**src/rtl/cva5_types.sv**
```systemverilog
// ============================================================================
// Package : cva5_types
// Shared types for the data-cache Wishbone bridge: posted-write entry, FSM state.
// Rev 1.0 : initial release
// ============================================================================
`default_nettype none

package cva5_types;

    typedef struct packed {
        logic [29:0] addr;
        logic [31:0] data;
        logic [3:0]  be;
    } wb_wbuf_entry_t;

    typedef enum logic [1:0] {
        IDLE  = 2'd0,
        WRITE = 2'd1,
        READ  = 2'd2
    } bridge_state_t;

endpackage

`default_nettype wire

```
**src/rtl/cva5_fifo.sv**
```systemverilog
// ============================================================================
// Module : cva5_fifo
// Synchronous FIFO with registered full/empty flags and an occupancy count.
// Rev 1.0 : initial release
// ============================================================================
`default_nettype none

module cva5_fifo #(
    parameter type DATA_TYPE  = logic,
    parameter int  FIFO_DEPTH = 4
) (
    input  logic                          clk,
    input  logic                          rst,
    input  logic                          i_push,
    input  logic                          i_pop,
    input  DATA_TYPE                      i_data,
    output DATA_TYPE                      o_data,
    output logic                          o_full,
    output logic                          o_empty,
    output logic [$clog2(FIFO_DEPTH):0]   o_count
);
    localparam int c_AW = $clog2(FIFO_DEPTH);

    DATA_TYPE          r_mem [FIFO_DEPTH];
    logic [c_AW-1:0]   r_wptr;
    logic [c_AW-1:0]   r_rptr;
    logic [c_AW:0]     r_count;
    logic [c_AW:0]     w_count_next;
    logic              r_full;
    logic              r_empty;

    assign w_count_next = r_count + (c_AW+1)'(i_push) - (c_AW+1)'(i_pop);

    always_ff @(posedge clk) begin
        if (rst) begin
            r_wptr  <= '0;
            r_rptr  <= '0;
            r_count <= '0;
            r_full  <= 1'b0;
            r_empty <= 1'b1;
        end else begin
            if (i_push) r_wptr <= r_wptr + 1'b1;
            if (i_pop)  r_rptr <= r_rptr + 1'b1;
            r_count <= w_count_next;
            r_full  <= (w_count_next == (c_AW+1)'(FIFO_DEPTH));
            r_empty <= (w_count_next == '0);
        end
    end

    always_ff @(posedge clk) begin
        if (i_push) r_mem[r_wptr] <= i_data;
    end

    assign o_data  = r_mem[r_rptr];
    assign o_full  = r_full;
    assign o_empty = r_empty;
    assign o_count = r_count;

endmodule

`default_nettype wire

```
**src/rtl/dcache_wb_bridge.sv**
```systemverilog
// ============================================================================
// Module : dcache_wb_bridge
// L1 data-cache memory port to Wishbone classic master with posted writes.
// Optional bus watchdog: define DCACHE_WB_BRIDGE_TIMEOUT_EN.
// Rev 1.0 : initial release
// ============================================================================
`default_nettype none

module dcache_wb_bridge
    import cva5_types::*;
#(
    parameter int WBUF_DEPTH     = 4,
    parameter int TIMEOUT_CYCLES = 1024
) (
    input  logic        clk,
    input  logic        rst,
    input  logic        request,
    output logic        ack,
    input  logic [29:0] addr,
    input  logic        rnw,
    input  logic [4:0]  rlen,
    input  logic [31:0] wdata,
    input  logic [3:0]  wbe,
    output logic        rvalid,
    output logic [31:0] rdata,
    output logic        write_outstanding,
    output logic        bus_error,
    output logic        wb_cyc_o,
    output logic        wb_stb_o,
    output logic        wb_we_o,
    output logic [29:0] wb_adr_o,
    output logic [31:0] wb_dat_o,
    output logic [3:0]  wb_sel_o,
    input  logic        wb_ack_i,
    input  logic        wb_err_i,
    input  logic [31:0] wb_dat_i
);
    localparam int c_CW = $clog2(WBUF_DEPTH) + 1;

    bridge_state_t   r_state, w_state_next;
    logic [29:0]     r_base;
    logic [4:0]      r_rlen, r_beat;
    logic            r_rvalid, r_bus_error;
    logic [31:0]     r_rdata;
    wb_wbuf_entry_t  w_push_entry, w_head;
    logic            w_full, w_empty;
    logic [c_CW-1:0] w_count;
    logic            w_wr_ready, w_rd_ready, w_accept_wr, w_accept_rd;
    logic            w_cyc, w_term, w_timeout, w_forced, w_pop, w_more;

    assign w_wr_ready  = ~w_full & (r_state != READ);
    assign w_rd_ready  = w_empty & (r_state == IDLE);
    assign ack         = request & (rnw ? w_rd_ready : w_wr_ready);
    assign w_accept_wr = request & ~rnw & w_wr_ready;
    assign w_accept_rd = request &  rnw & w_rd_ready;

    assign w_cyc    = (r_state != IDLE);
    assign w_term   = w_cyc & (wb_ack_i | wb_err_i | w_timeout);
    assign w_forced = w_timeout & ~wb_ack_i & ~wb_err_i;
    assign w_pop    = (r_state == WRITE) & w_term;
    // Stay on the bus if the popped entry was not the last, including a same-cycle push.
    assign w_more   = (w_count > c_CW'(1)) | w_accept_wr;

    assign w_push_entry = '{addr: addr, data: wdata, be: wbe};

    cva5_fifo #(
        .DATA_TYPE  (wb_wbuf_entry_t),
        .FIFO_DEPTH (WBUF_DEPTH)
    ) u_wbuf (
        .clk     (clk),
        .rst     (rst),
        .i_push  (w_accept_wr),
        .i_pop   (w_pop),
        .i_data  (w_push_entry),
        .o_data  (w_head),
        .o_full  (w_full),
        .o_empty (w_empty),
        .o_count (w_count)
    );

`ifdef DCACHE_WB_BRIDGE_TIMEOUT_EN
    localparam int c_TW = $clog2(TIMEOUT_CYCLES) + 1;
    logic [c_TW-1:0] r_tmo_cnt;

    always_ff @(posedge clk) begin
        if (rst || !w_cyc || w_term) r_tmo_cnt <= '0;
        else                         r_tmo_cnt <= r_tmo_cnt + 1'b1;
    end

    assign w_timeout = w_cyc & (r_tmo_cnt == c_TW'(TIMEOUT_CYCLES - 1));
`else
    // No watchdog in this build: a non-negative limit never fires.
    assign w_timeout = (TIMEOUT_CYCLES < 0);
`endif

    always_comb begin
        w_state_next = r_state;
        wb_cyc_o     = 1'b0;
        wb_stb_o     = 1'b0;
        wb_we_o      = 1'b0;
        wb_adr_o     = '0;
        wb_dat_o     = '0;
        wb_sel_o     = '0;
        unique case (r_state)
            IDLE: begin
                if (!w_empty)         w_state_next = WRITE;
                else if (w_accept_rd) w_state_next = READ;
            end
            WRITE: begin
                wb_cyc_o = 1'b1;
                wb_stb_o = 1'b1;
                wb_we_o  = 1'b1;
                wb_adr_o = w_head.addr;
                wb_dat_o = w_head.data;
                wb_sel_o = w_head.be;
                if (w_term && !w_more) w_state_next = IDLE;
            end
            READ: begin
                wb_cyc_o = 1'b1;
                wb_stb_o = 1'b1;
                wb_sel_o = 4'hF;
                wb_adr_o = r_base + {25'b0, r_beat};
                if (w_term && (r_beat == r_rlen)) w_state_next = IDLE;
            end
            default: w_state_next = IDLE;
        endcase
    end

    always_ff @(posedge clk) begin
        if (rst) begin
            r_state     <= IDLE;
            r_base      <= '0;
            r_rlen      <= '0;
            r_beat      <= '0;
            r_rvalid    <= 1'b0;
            r_rdata     <= '0;
            r_bus_error <= 1'b0;
        end else begin
            r_state  <= w_state_next;
            r_rvalid <= 1'b0;
            if (w_accept_rd) begin
                r_base <= addr;
                r_rlen <= rlen;
                r_beat <= '0;
            end
            if ((r_state == READ) && w_term) begin
                r_beat   <= r_beat + 1'b1;
                r_rvalid <= 1'b1;
                r_rdata  <= w_forced ? 32'hDEADBEEF : wb_dat_i;
            end
            if (w_term && (wb_err_i || w_forced)) r_bus_error <= 1'b1;
        end
    end

    assign rvalid            = r_rvalid;
    assign rdata             = r_rdata;
    assign bus_error         = r_bus_error;
    assign write_outstanding = ~w_empty | (r_state == WRITE);

endmodule

`default_nettype wire

```
**config.mk**
```make
export PLATFORM = asap7
export DESIGN_NAME = dcache_wb_bridge
export DESIGN_NICKNAME = d
export VERILOG_FILES = /design/src/rtl/cva5_types.sv /design/src/rtl/cva5_fifo.sv /design/src/rtl/dcache_wb_bridge.sv
export SDC_FILE = /design/constraint.sdc
export NUM_CORES = 1
export LEC_CHECK = 0
export ABC_AREA = 0
export BUFFER_PORTS_ARGS = -buffer_cell BUFx2_ASAP7_75t_R
export CAP_MARGIN = 20
export CELL_PAD_IN_SITES_DETAIL_PLACEMENT = 0
export CELL_PAD_IN_SITES_GLOBAL_PLACEMENT = 1
export CORE_MARGIN = 3
export CORE_UTILIZATION = 50
export CORNER = BC
export DETAILED_ROUTE_END_ITERATION = 12
export GPL_TIMING_DRIVEN = 0
export HOLD_SLACK_MARGIN = 12.0
export PLACE_DENSITY_LB_ADDON = 0.25
export SLEW_MARGIN = 40
export SYNTH_ARGS = -nofsm -noshare
export SYNTH_HDL_FRONTEND = slang
export SYNTH_SLANG_ARGS = --single-unit
```
**constraint.sdc**
```tcl
# times in ps, capacitances in fF
create_clock -name clk -period 562 [get_ports clk]
set_input_delay 0 -clock clk [delete_from_list [all_inputs] [get_ports clk]]
set_output_delay 0 -clock clk [all_outputs]
set_load 1 [all_outputs]
```
# [Word-level counts from Yosys, hierarchy flattened]
# Memory sizes are Yosys's and may differ from the RTL's. A register that Yosys moved wholly into a read port is not among the register bits.
# Cells that the tools add are included.
[totals] register_bits=85 latchBits=0 mem_bits_rw=264 rom_bits=0 inputBits=109 out_inout_bits=105 wordCells=72 memories=1
[classes] addsub=6 n_mul=0 n_div=0 n_lt_le_gt_ge=1 eq_ne=8 n_shift=0 muxes=18 n_bitwise=15 n_reduce_logical=11
[mem_list] name="u_wbuf.r_mem" words=4 width=66 read_ports=1 rd_ports_with_merged_regs=1 wr=1 line_no="cva5_fifo.sv:24" source="DATA_TYPE r_mem [FIFO_DEPTH];"
[op_table] operator="30-bit one-hot mux with 2 select lines" n=1
[op_table] operator="32-bit two-way mux" n=1
[op_table] operator="30-bit by 5-bit adder with 30-bit output" n=1
[op_table] operator="2-bit two-way mux" n=6
[op_table] operator="5-bit two-way mux" n=2
[op_table] operator="1-bit AND" n=9
[op_table] operator="4-bit one-hot mux with 2 select lines" n=1
[op_table] operator="1-bit two-way mux" n=6
[op_table] operator="2-bit one-hot mux with 3 select lines" n=1
[op_table] operator="5-bit by 1-bit adder with 5-bit output, second input constant" n=1
[op_table] operator="5-bit == test" n=1
[op_table] operator="2-bit by 1-bit adder with 2-bit output, second input constant" n=2
[op_table] operator="1-bit logical AND" n=4
[op_table] operator="2-bit != test, second input constant" n=2
[op_table] operator="2-bit nonzero test" n=2
[op_table] operator="3-bit by 1-bit adder with 3-bit output" n=1
[op_table] operator="3-bit == test, second input constant" n=1
[op_table] operator="3-bit by 1-bit > comparator with 1-bit output, second input constant" n=1
[op_table] operator="3-bit logical NOT" n=1
[op_table] operator="3-bit != test, second input constant" n=1
[op_table] operator="1-bit inverter" n=3
[op_table] operator="1-bit OR" n=3
[op_table] operator="3-bit AND reduction" n=1
[op_table] operator="3-bit by 1-bit subtractor with 3-bit output" n=1
[op_table] operator="6 further kinds" n=6

# [Depth between registers and ports, before layout]
# Gate-level depths: netlist (run 1).
[logic_depth] depth_word=8 ltp_mapped=10 ltp_nobuf=9

# [By module]
# A second synthesis (run 1) with hierarchy kept.
[hier_totals] hier_cells=2130 hier_area_um2=257.483
[modules_own_cells] module="cva5_fifo" n_inst=1 cells_each=1574 area_per_inst_um2=188.694 seq_area_each_um2=80.190
[modules_own_cells] module="dcache_wb_bridge" n_inst=1 cells_each=556 area_per_inst_um2=68.788 seq_area_each_um2=22.162

# [Worst setup path after synthesis (run 1)]
# OpenSTA, ideal clock, no wires.
[synth_path] path_type="register -> register" from="register r_state[1]" to="register u_wbuf.r_full (netlist: u_wbuf.o_full)" setup_time_ps=15.4 arrival_ps=238.6 required_ps=546.6 setup_slack_ps=308.1 stages_incl_launch_ff=11 n_path_buf=1 synth_period_minus_slack_ps=253.9 cell_sequence="DFFHQNx1 > BUFx2 > INVx3 > AOI211x1 > XNOR2x2 > NOR2x1 > FAx1 > XOR2x2 > XNOR2x2 > NOR2x1 > AND3x1"
[synth_between] elab_chain_cells=6 elab_cells_between_ends=10 cone_classes="2 x add/sub; 3 x eq/ne; 4 x bitwise; 1 x reduce/logical"
[synth_rtl] element="from (decl)" line_no="dcache_wb_bridge.sv:40" source="bridge_state_t r_state, w_state_next;"
[synth_rtl] element="from (signal assigned)" line_no="dcache_wb_bridge.sv:139" source="r_state <= w_state_next;"
[synth_rtl] element="2-bit != test" line_no="dcache_wb_bridge.sv:51" source="assign w_wr_ready = ~w_full & (r_state != READ);"
[synth_rtl] element="1-bit AND" line_no="dcache_wb_bridge.sv:51"
[synth_rtl] element="1-bit AND" line_no="dcache_wb_bridge.sv:54" source="assign w_accept_wr = request & ~rnw & w_wr_ready;"
[synth_rtl] element="3-bit by 1-bit adder with 3-bit output" line_no="cva5_fifo.sv:32" source="assign w_count_next = r_count + (c_AW+1)'(i_push) - (c_AW+1)'(i_pop);"
[synth_rtl] element="3-bit by 1-bit subtractor with 3-bit output (*)" line_no="cva5_fifo.sv:32"
[synth_rtl] element="3-bit == test (*)" line_no="cva5_fifo.sv:45" source="r_full <= (w_count_next == (c_AW+1)'(FIFO_DEPTH));"
[synth_rtl] element="to (signal assigned)" line_no="cva5_fifo.sv:45"
[synth_rtl] element="to (decl)" line_no="cva5_fifo.sv:29" source="logic r_full;"
# Every way passes the cells marked *; elsewhere a longest branch is shown, timed or not.
# A chain may end at the register's enable or synchronous reset.

# [Final worst setup path (run 1)]
[layout_path] from="register r_state[0]" to="output wb_adr_o[5]"
[layout_between] elab_chain_cells=2 elab_cells_between_ends=3 cone_classes="2 x eq/ne; 1 x mux"
[layout_rtl] element="2-bit == test / 2-bit by 1-bit == test with 1-bit output (equally long branches)" line_no="dcache_wb_bridge.sv:104" source="unique case (r_state)"
[layout_rtl] element="30-bit one-hot mux with 2 select lines (*)" line_no="dcache_wb_bridge.sv:104"
[layout_rtl] element="to (decl)" line_no="dcache_wb_bridge.sv:31" source="output logic [29:0] wb_adr_o,"
# Marked as above.

==> results of run 1 <==
[flip-flops by register name, summed over array words and instances (netlist names), named ones only]
| signal | count |
|---|---|
| r_beat | 5 |
| u_wbuf.o_full | 1 |
| r_base | 30 |
| u_wbuf.r_mem | 264 |
| u_wbuf.o_empty | 1 |
| u_wbuf.r_wptr | 2 |
| r_state | 2 |
| rdata | 32 |
| r_rlen | 5 |
| rvalid | 1 |
| u_wbuf.o_count | 3 |
| bus_error | 1 |
| u_wbuf.r_rptr | 2 |
[cells by family (layout without fill, tap and decap cells)]
group / after synthesis / in the layout / synth area share, %
AOI/OAI and AO/OA: 600 / 600 / 26.3
and+or+nand+nor: 597 / 597 / 21.9
xor gates and xnor gates: 25 / 25 / 1.67
adders and majority gates: 3 / 3 / 0.224
DFF: 351 / 351 / 42.5
buffers and inverters: 296 / 1199 / 7.29
[cell usage in the layout, fill, tap and decap left out, types with 16 or more instances in the layout]
cell,n
AND2x2,99
AO21x1,208
AO32x1,17
BUFx16f,16
BUFx2,1009
DFFHQNx1,351
INVx1,148
NAND2x1,233
NOR2x1,97
OA211x2,171
OA21x2,147
OAI21x1,30
OR2x2,100
OR3x1,28
[worst max-delay path, cell delays in order (launching register included)]
cell,delay (ps)
DFFHQNx1,36
BUFx2,26
INVx1,21
NAND2x1,46
INVx1,42
BUFx2,39
AO32x1,30
BUFx2,17
[area by class of cell]
class                      instances  area [um^2]
inverter                         149         6.55
fill                            2409          156
sequential                       351          102
clock buffer                      28         7.17
clock inverter                     5        0.365
buffer                           147         11.0
multi-input combinational       1225          121
timing repair buffer             870         63.4
tap                              160         4.67
[power by group]
group / total [W] / switching [W] / internal (W)
Clock: 0.000699 / 0.000341 / 0.000358
Combinational: 0.00153 / 0.000620 / 0.000905
Sequential: 0.00177 / 0.000230 / 0.00154
Total: 0.00400 / 0.00119 / 0.00281
[timing repair]
| item | in CTS | in global routing |
|---|---|---|
| endpoints found under the hold margin | 350 | 80 |
| hold buffers | 459 | 199 |
| endpoints found under the setup margin | 0 | 0 |
[metal layers]
layer	up-vias	GRT usage [%]	routed length [um]
M2	11500	22.4	2630
M5	0	2.08	229
M3	1477	21.2	3620
M7	-	0	0
M6	0	0	0
M4	157	4.43	971
M1	8046	-	-
[per-stage QoR]
stage	total power (W)	setup slack (ps)	std cells
after global routing	0.00410	212	2935
final	0.00400	225	2935
after global placement	0.00310	286	2244
after CTS	0.00394	229	2736
after detailed placement	0.00311	284	2244
after floorplan	0.00288	308	1872
[worst max path at each step]
stage / startpoint / to / slack [ps] / depth (start not counted)
2_1_floorplan: r_state[1] / u_wbuf.o_full / 308 / 10
3_5_place_dp: r_state[1] / u_wbuf.o_full / 284 / 10
6_report: r_state[0] / wb_adr_o[5] / 225 / 7
5_1_grt: r_state[0] / wb_adr_o[0] / 212 / 8
3_3_place_gp: r_state[1] / u_wbuf.o_full / 286 / 10
4_1_cts: r_beat[0] / wb_adr_o[6] / 229 / 10
==> run_results.csv, run 1 <==
group,metric,value,unit
outcome,status,"completed",
sta,setup_viol_count_final,0,
min_path,hold_depth,7,
finish,nets,2874,
worst_setup_path,startpoint_type,"flip-flop",
clocking,cts_resized,0,
route,wire_per_inst,2.54,um
synthesis,synth_area,241,um^2
clocking,cts-root-buf,"BUFx8",
sta,min_period,337,ps
worst_setup_path,cp_data_arrival_time,337,ps
sta,worstMarginPinSlew,90.8,ps
floorplanning,die_x,27.9,um
synthesis,synth_top_area_share,42.5,%
sta,drv_slew,0,
synthesis,syn_inst,1872,
synthesis,synthFlopType,"DFFHQNx1",
clocking,clockBufferDepth,3,
sta,min_period_over_period,60.0,%
clocking,htree_levels,1,
synthesis,synth_most_common_cell,"DFFHQNx1",
min_path,min-delay-start,"addr[29]",
floorplanning,die_height,27.9,um
route,vias,21200,
min_path,whs_endpoint,"u_wbuf.r_mem[1][65]",
synthesis,syn_nets,1983,
route,postRouteWirelength,7.46,mm
floorplanning,dieArea,781,um^2
route,detail_route.iter0.violations,446,
global_route,grt_pass1_vias,18400,
global_route,grt_first_pass_wirelength,10.4,mm
sta,hold_viol,0,
placement,io_buffer_count,212,
clocking,cts_tree,"built",
floorplanning,rows,80,
finish,final_area,316,um^2
min_path,hold_path_class,"in2reg",
synthesis,seq_area_frac_synth,42.5,%
placement,dp_hpwl,4.94,mm
global_route,overflow,0,
global_route,grt_max_degree,26,
synthesis,async_reset_ff_share,0,%
clocking,worstSkewPairLatency,69,ps
worst_setup_path,rr_endpoint,"u_wbuf.o_full",
synthesis,yosysTopAreaCell,"DFFHQNx1",
clocking,numCtsBuffers,19,
sta,hold_ws,14.1,ps
power_and_ir_drop,peakVddDrop,8000,uV
clocking,post-cts-setup-buffer-count,0,
floorplanning,core,472,um^2
synthesis,yosys-top-cells-count,"351 x DFFHQNx1, 233 x NAND2x1, 208 x AO21x1, 171 x OA211x2, 148 x INVx1",
worst_setup_path,cp.required,562,ps
finish,final_layout_size_suffix_gt1_share,57.8,%
synthesis,synthTopCellsByArea,"DFFHQNx1 43%, NAND2x1 8.5%, OA211x2 8.3%, AO21x1 7.6%, OA21x2 6.2%",
finish,diodes,0,
finish,final_util,67.0,%
placement,gp_congestion,0.582,
sta,fin_skew,7.18,ps
placement,postPlaceCellArea,261,um^2
route,firstDrtPassIters,4,
floorplanning,initial_core_util,51.0,%
power_and_ir_drop,p_per_area,12600,nW/um^2
worst_setup_path,critPathMaxFanout,10,
finish,syn2layout_area_growth,31.4,%
synthesis,postSynthAreaPerCell,0.129,um^2
synthesis,synth.distinct_cells,38,
sta,rsz0062_at_grt,"false",
route,ant_nets,0,
clocking,clk_pin_slew_worst_paths,16,ps
worst_setup_path,crit_type,"reg2out",
global_route,grt_usage,10.3,%
worst_setup_path,rrSetupSlack,282,ps
clocking,cts_sinks,351,
sta,setup-tns-final,0,ps
worst_setup_path,critPathCaptureType,"output pin",
route,vias_per_cell,7.21,
sta,timing.fmax,2.96,GHz
synthesis,yosys_warnings,1,
route,drc_errors,0,
floorplanning,io_pins,214,
synthesis,synth-seq-cells,351,
power_and_ir_drop,p_leak,216,nW
worst_setup_path,r2r_cells,10,
flow_run,cap_viol_max_count,0,
sta,max_slew_margin,71.6,%
worst_setup_path,r2r-start,"r_state[1]",
No activity file was read; power rests on OpenSTA's default activity.
==> run 2: changes to the inputs <==
--- a/config.mk
+++ b/config.mk
@@ -5,13 +5,13 @@
 export SDC_FILE = /design/constraint.sdc
 export NUM_CORES = 1
 export LEC_CHECK = 0
-export ABC_AREA = 0
+export ABC_AREA = 1
 export BUFFER_PORTS_ARGS = -buffer_cell BUFx2_ASAP7_75t_R
 export CAP_MARGIN = 20
 export CELL_PAD_IN_SITES_DETAIL_PLACEMENT = 0
 export CELL_PAD_IN_SITES_GLOBAL_PLACEMENT = 1
 export CORE_MARGIN = 3
-export CORE_UTILIZATION = 50
+export CORE_UTILIZATION = 47
 export CORNER = BC
 export DETAILED_ROUTE_END_ITERATION = 12
 export GPL_TIMING_DRIVEN = 0
==> constraint.sdc (replaced) <==
# times in ps, capacitances in fF
create_clock -name clk -period 320 [get_ports clk]
set_input_delay 0 -clock clk [delete_from_list [all_inputs] [get_ports clk]]
set_output_delay 0 -clock clk [all_outputs]
set_load 1 [all_outputs]
==> run_results.csv, run 2 <==
group,metric,value,unit
finish,multi_input_area,121,um^2
route,wire_per_inst,2.44,um
route,firstDrtPassIters,4,
global_route,overflow,0,
sta,fin_skew,9.00,ps
placement,dp_cells,2235,
synthesis,yosys_warnings,1,
power_and_ir_drop,p_leak,216,nW
route,drc_errors,0,
worst_setup_path,crit_type,"reg2out",
floorplanning,die_height,28.7,um
synthesis,syn_inst,1857,
finish,fillers,2670,
finish,layoutNonFillerInstCount,2995,
global_route,top_usage_layer,"M2",
global_route,grt_first_pass_wirelength,10.1,mm
synthesis,synthFlopType,"DFFHQNx1",
finish,final_common_cell,"BUFx2",
sta,setup_viol_count_final,0,
clocking,cts-root-buf,"BUFx8",
worst_setup_path,critPathMaxFanout,6,
sta,setup-tns-final,0,ps
route,dr_wl_m4,885,um
synthesis,synth_area,242,um^2
clocking,cts_sinks,351,
global_route,m4_usage,3.59,%
floorplanning,dieArea,823,um^2
placement,dp_hpwl,4.79,mm
power_and_ir_drop,peakVddDrop,7450,uV
clocking,clk_pin_slew_worst_paths,14,ps
clocking,htree_levels,1,
worst_setup_path,cp.required,320,ps
synthesis,async_reset_ff_share,0,%
clocking,cts_resized,0,
route,wl_m2,2.74,mm
clocking,numCtsBuffers,20,
worst_setup_path,critPathCaptureType,"output pin",
floorplanning,die_x,28.7,um
route,detail_route.iter0.violations,380,
finish,nets,2928,
clocking,cts_tree,"built",
min_path,hold_path_class,"in2reg",
sta,worstMarginPinSlew,69.2,ps
synthesis,synth-seq-cells,351,
finish,syn2layout_area_growth,33.7,%
floorplanning,core,507,um^2
placement,pre_cts_ws,46.7,ps
flow_run,cap_viol_max_count,0,
sta,fin_ws,16.6,ps
power_and_ir_drop,p_per_area,21100,nW/um^2
synthesis,synth.distinct_cells,30,
sta,hold_viol,0,
route,vias_per_cell,7.04,
floorplanning,initial_core_util,47.7,%
synthesis,seq_area_frac_synth,42.3,%
outcome,status,"completed",
synthesis,yosys-top-cells-count,"351 x DFFHQNx1, 333 x NAND2x1, 326 x OA21x2, 312 x AO21x1, 108 x INVx1",
placement,io_buffer_count,212,
route,ant_nets,0,
worst_setup_path,cp_data_arrival_time,303,ps
finish,top_register,"u_wbuf.r_mem",
synthesis,postSynthAreaPerCell,0.130,um^2
synthesis,synthTopCellsByArea,"DFFHQNx1 42%, OA21x2 14%, NAND2x1 12%, AO21x1 11%, BUFx2 2.4%",
finish,final_cell_mix,"1022 x BUFx2, 351 x DFFHQNx1, 333 x NAND2x1",
global_route,use_m2,22.0,%
synthesis,yosysTopAreaCell,"DFFHQNx1",
global_route,grt_usage,9.56,%
route,wl_m3,3.43,mm
sta,max_slew_margin,78.4,%
finish,final_layout_size_suffix_gt1_share,54.1,%
sta,drv_slew,0,
global_route,grt_pass1_vias,18000,
synthesis,synth_top_area_share,42.3,%
placement,gp_congestion,0.607,
worst_setup_path,startpoint_type,"flip-flop",
synthesis,synth_most_common_cell,"DFFHQNx1",
synthesis,syn_nets,1968,
clocking,worstSkewPairLatency,72,ps
global_route,grt_max_degree,26,
finish,diodes,0,
global_route,use_m3,18.8,%
route,postRouteWirelength,7.30,mm
sta,timing.fmax,3.30,GHz
route,vias,21100,
sta,min_period_over_period,94.8,%
floorplanning,rows,83,
floorplanning,io_pins,214,
sta,rsz0062_at_grt,"false",
clocking,clockBufferDepth,3,
sta,min_period,303,ps
finish,final-seq-area,102,um^2
finish,largest_register_ffs,264,
[run 2: cell types whose count changed in the layout (fill, tap and decap cells not counted), moves of 11 or more]
cell / previous run / this run
OA21x2: 147 / 326
OR2x2: 100 / 3
NAND2x1: 233 / 333
OA211x2: 171 / 38
AO32x1: 17 / 6
OR3x1: 28 / 4
AOI21x1: 4 / 46
OAI21x1: 30 / 44
AND2x2: 99 / 17
BUFx2: 1009 / 1022
BUFx3: 7 / 50
INVx1: 148 / 108
AO21x1: 208 / 312
NOR2x1: 97 / 56
[run 2: critical path: stages (launching register included)]
cell and delay, ps:
DFFHQNx1 54, XOR2x2 39, NAND2x1 18, INVx2 7, AOI21x1 32, NOR3x1 29
AND2x2 24, OAI21x1 10, BUFx2 17
[run 2: logic make-up after synthesis]
| logic type | share of synthesized area (%) |
|---|---|
| AO/OA/AOI/OAI | 31.5 |
| XOR/XNOR | 1.39 |
| adder cells (fa/ha/maj) | 0.169 |
| buffers and inverters | 7.54 |
| flip-flops | 42.3 |
| AND/OR/NAND/NOR | 17.1 |
[run 2: final timing paths]
kind,start,end,slack (ps),depth (start not counted)
worst min-delay path,request,u_wbuf.r_wptr[0],13,7
worst min register to register,u_wbuf.r_mem[3][14],u_wbuf.r_mem[3][14],45,2
worst max-delay path,r_beat[3],wb_adr_o[25],17,8
worst max register to register,r_state[0],u_wbuf.o_empty,53,10
[run 2: layout make-up]
cell class,count,share of cell area [%]
buffer,143,4.08
clock buffer,28,2.36
clock inverter,6,0.171
inverter,113,1.56
multi-input combinational,1250,37.5
sequential,351,31.7
tap,166,1.50
timing repair buffer,938,21.2
[run 2: metal layers]
metal,share of wire (%),vias to the layer above
M7,0,-
M6,0,0
M5,3.3,0
M4,12,190
M3,47,1315
M2,38,11500
M1,-,8109
[run 2: metrics by stage]
stage	area, um^2	utilization [%]	total power, W	hold WS, ps
floorplan	242	-	0.00476	5.57
global placement	262	51.7	0.00524	17.1
detailed placement	262	51.7	0.00525	17.2
CTS	304	59.9	0.00671	-52.2
global route	323	63.7	0.00699	12.5
finish	323	63.7	0.00680	12.8
[run 2: what timing repair did]
action | 4_1_cts | 5_1_grt
hold buffers | 458 | 268
setup buffers | 0 | 0
endpoints found under the hold margin | 348 | 157
[run 2: where the power goes]
group | total (W) | switching [W] | leakage [nW] | internal (W)
registers | 0.00285 | 0.000333 | 50.3 | 0.00252
logic | 0.00266 | 0.00115 | 158 | 0.00151
clock network | 0.00129 | 0.000611 | 7.97 | 0.000680
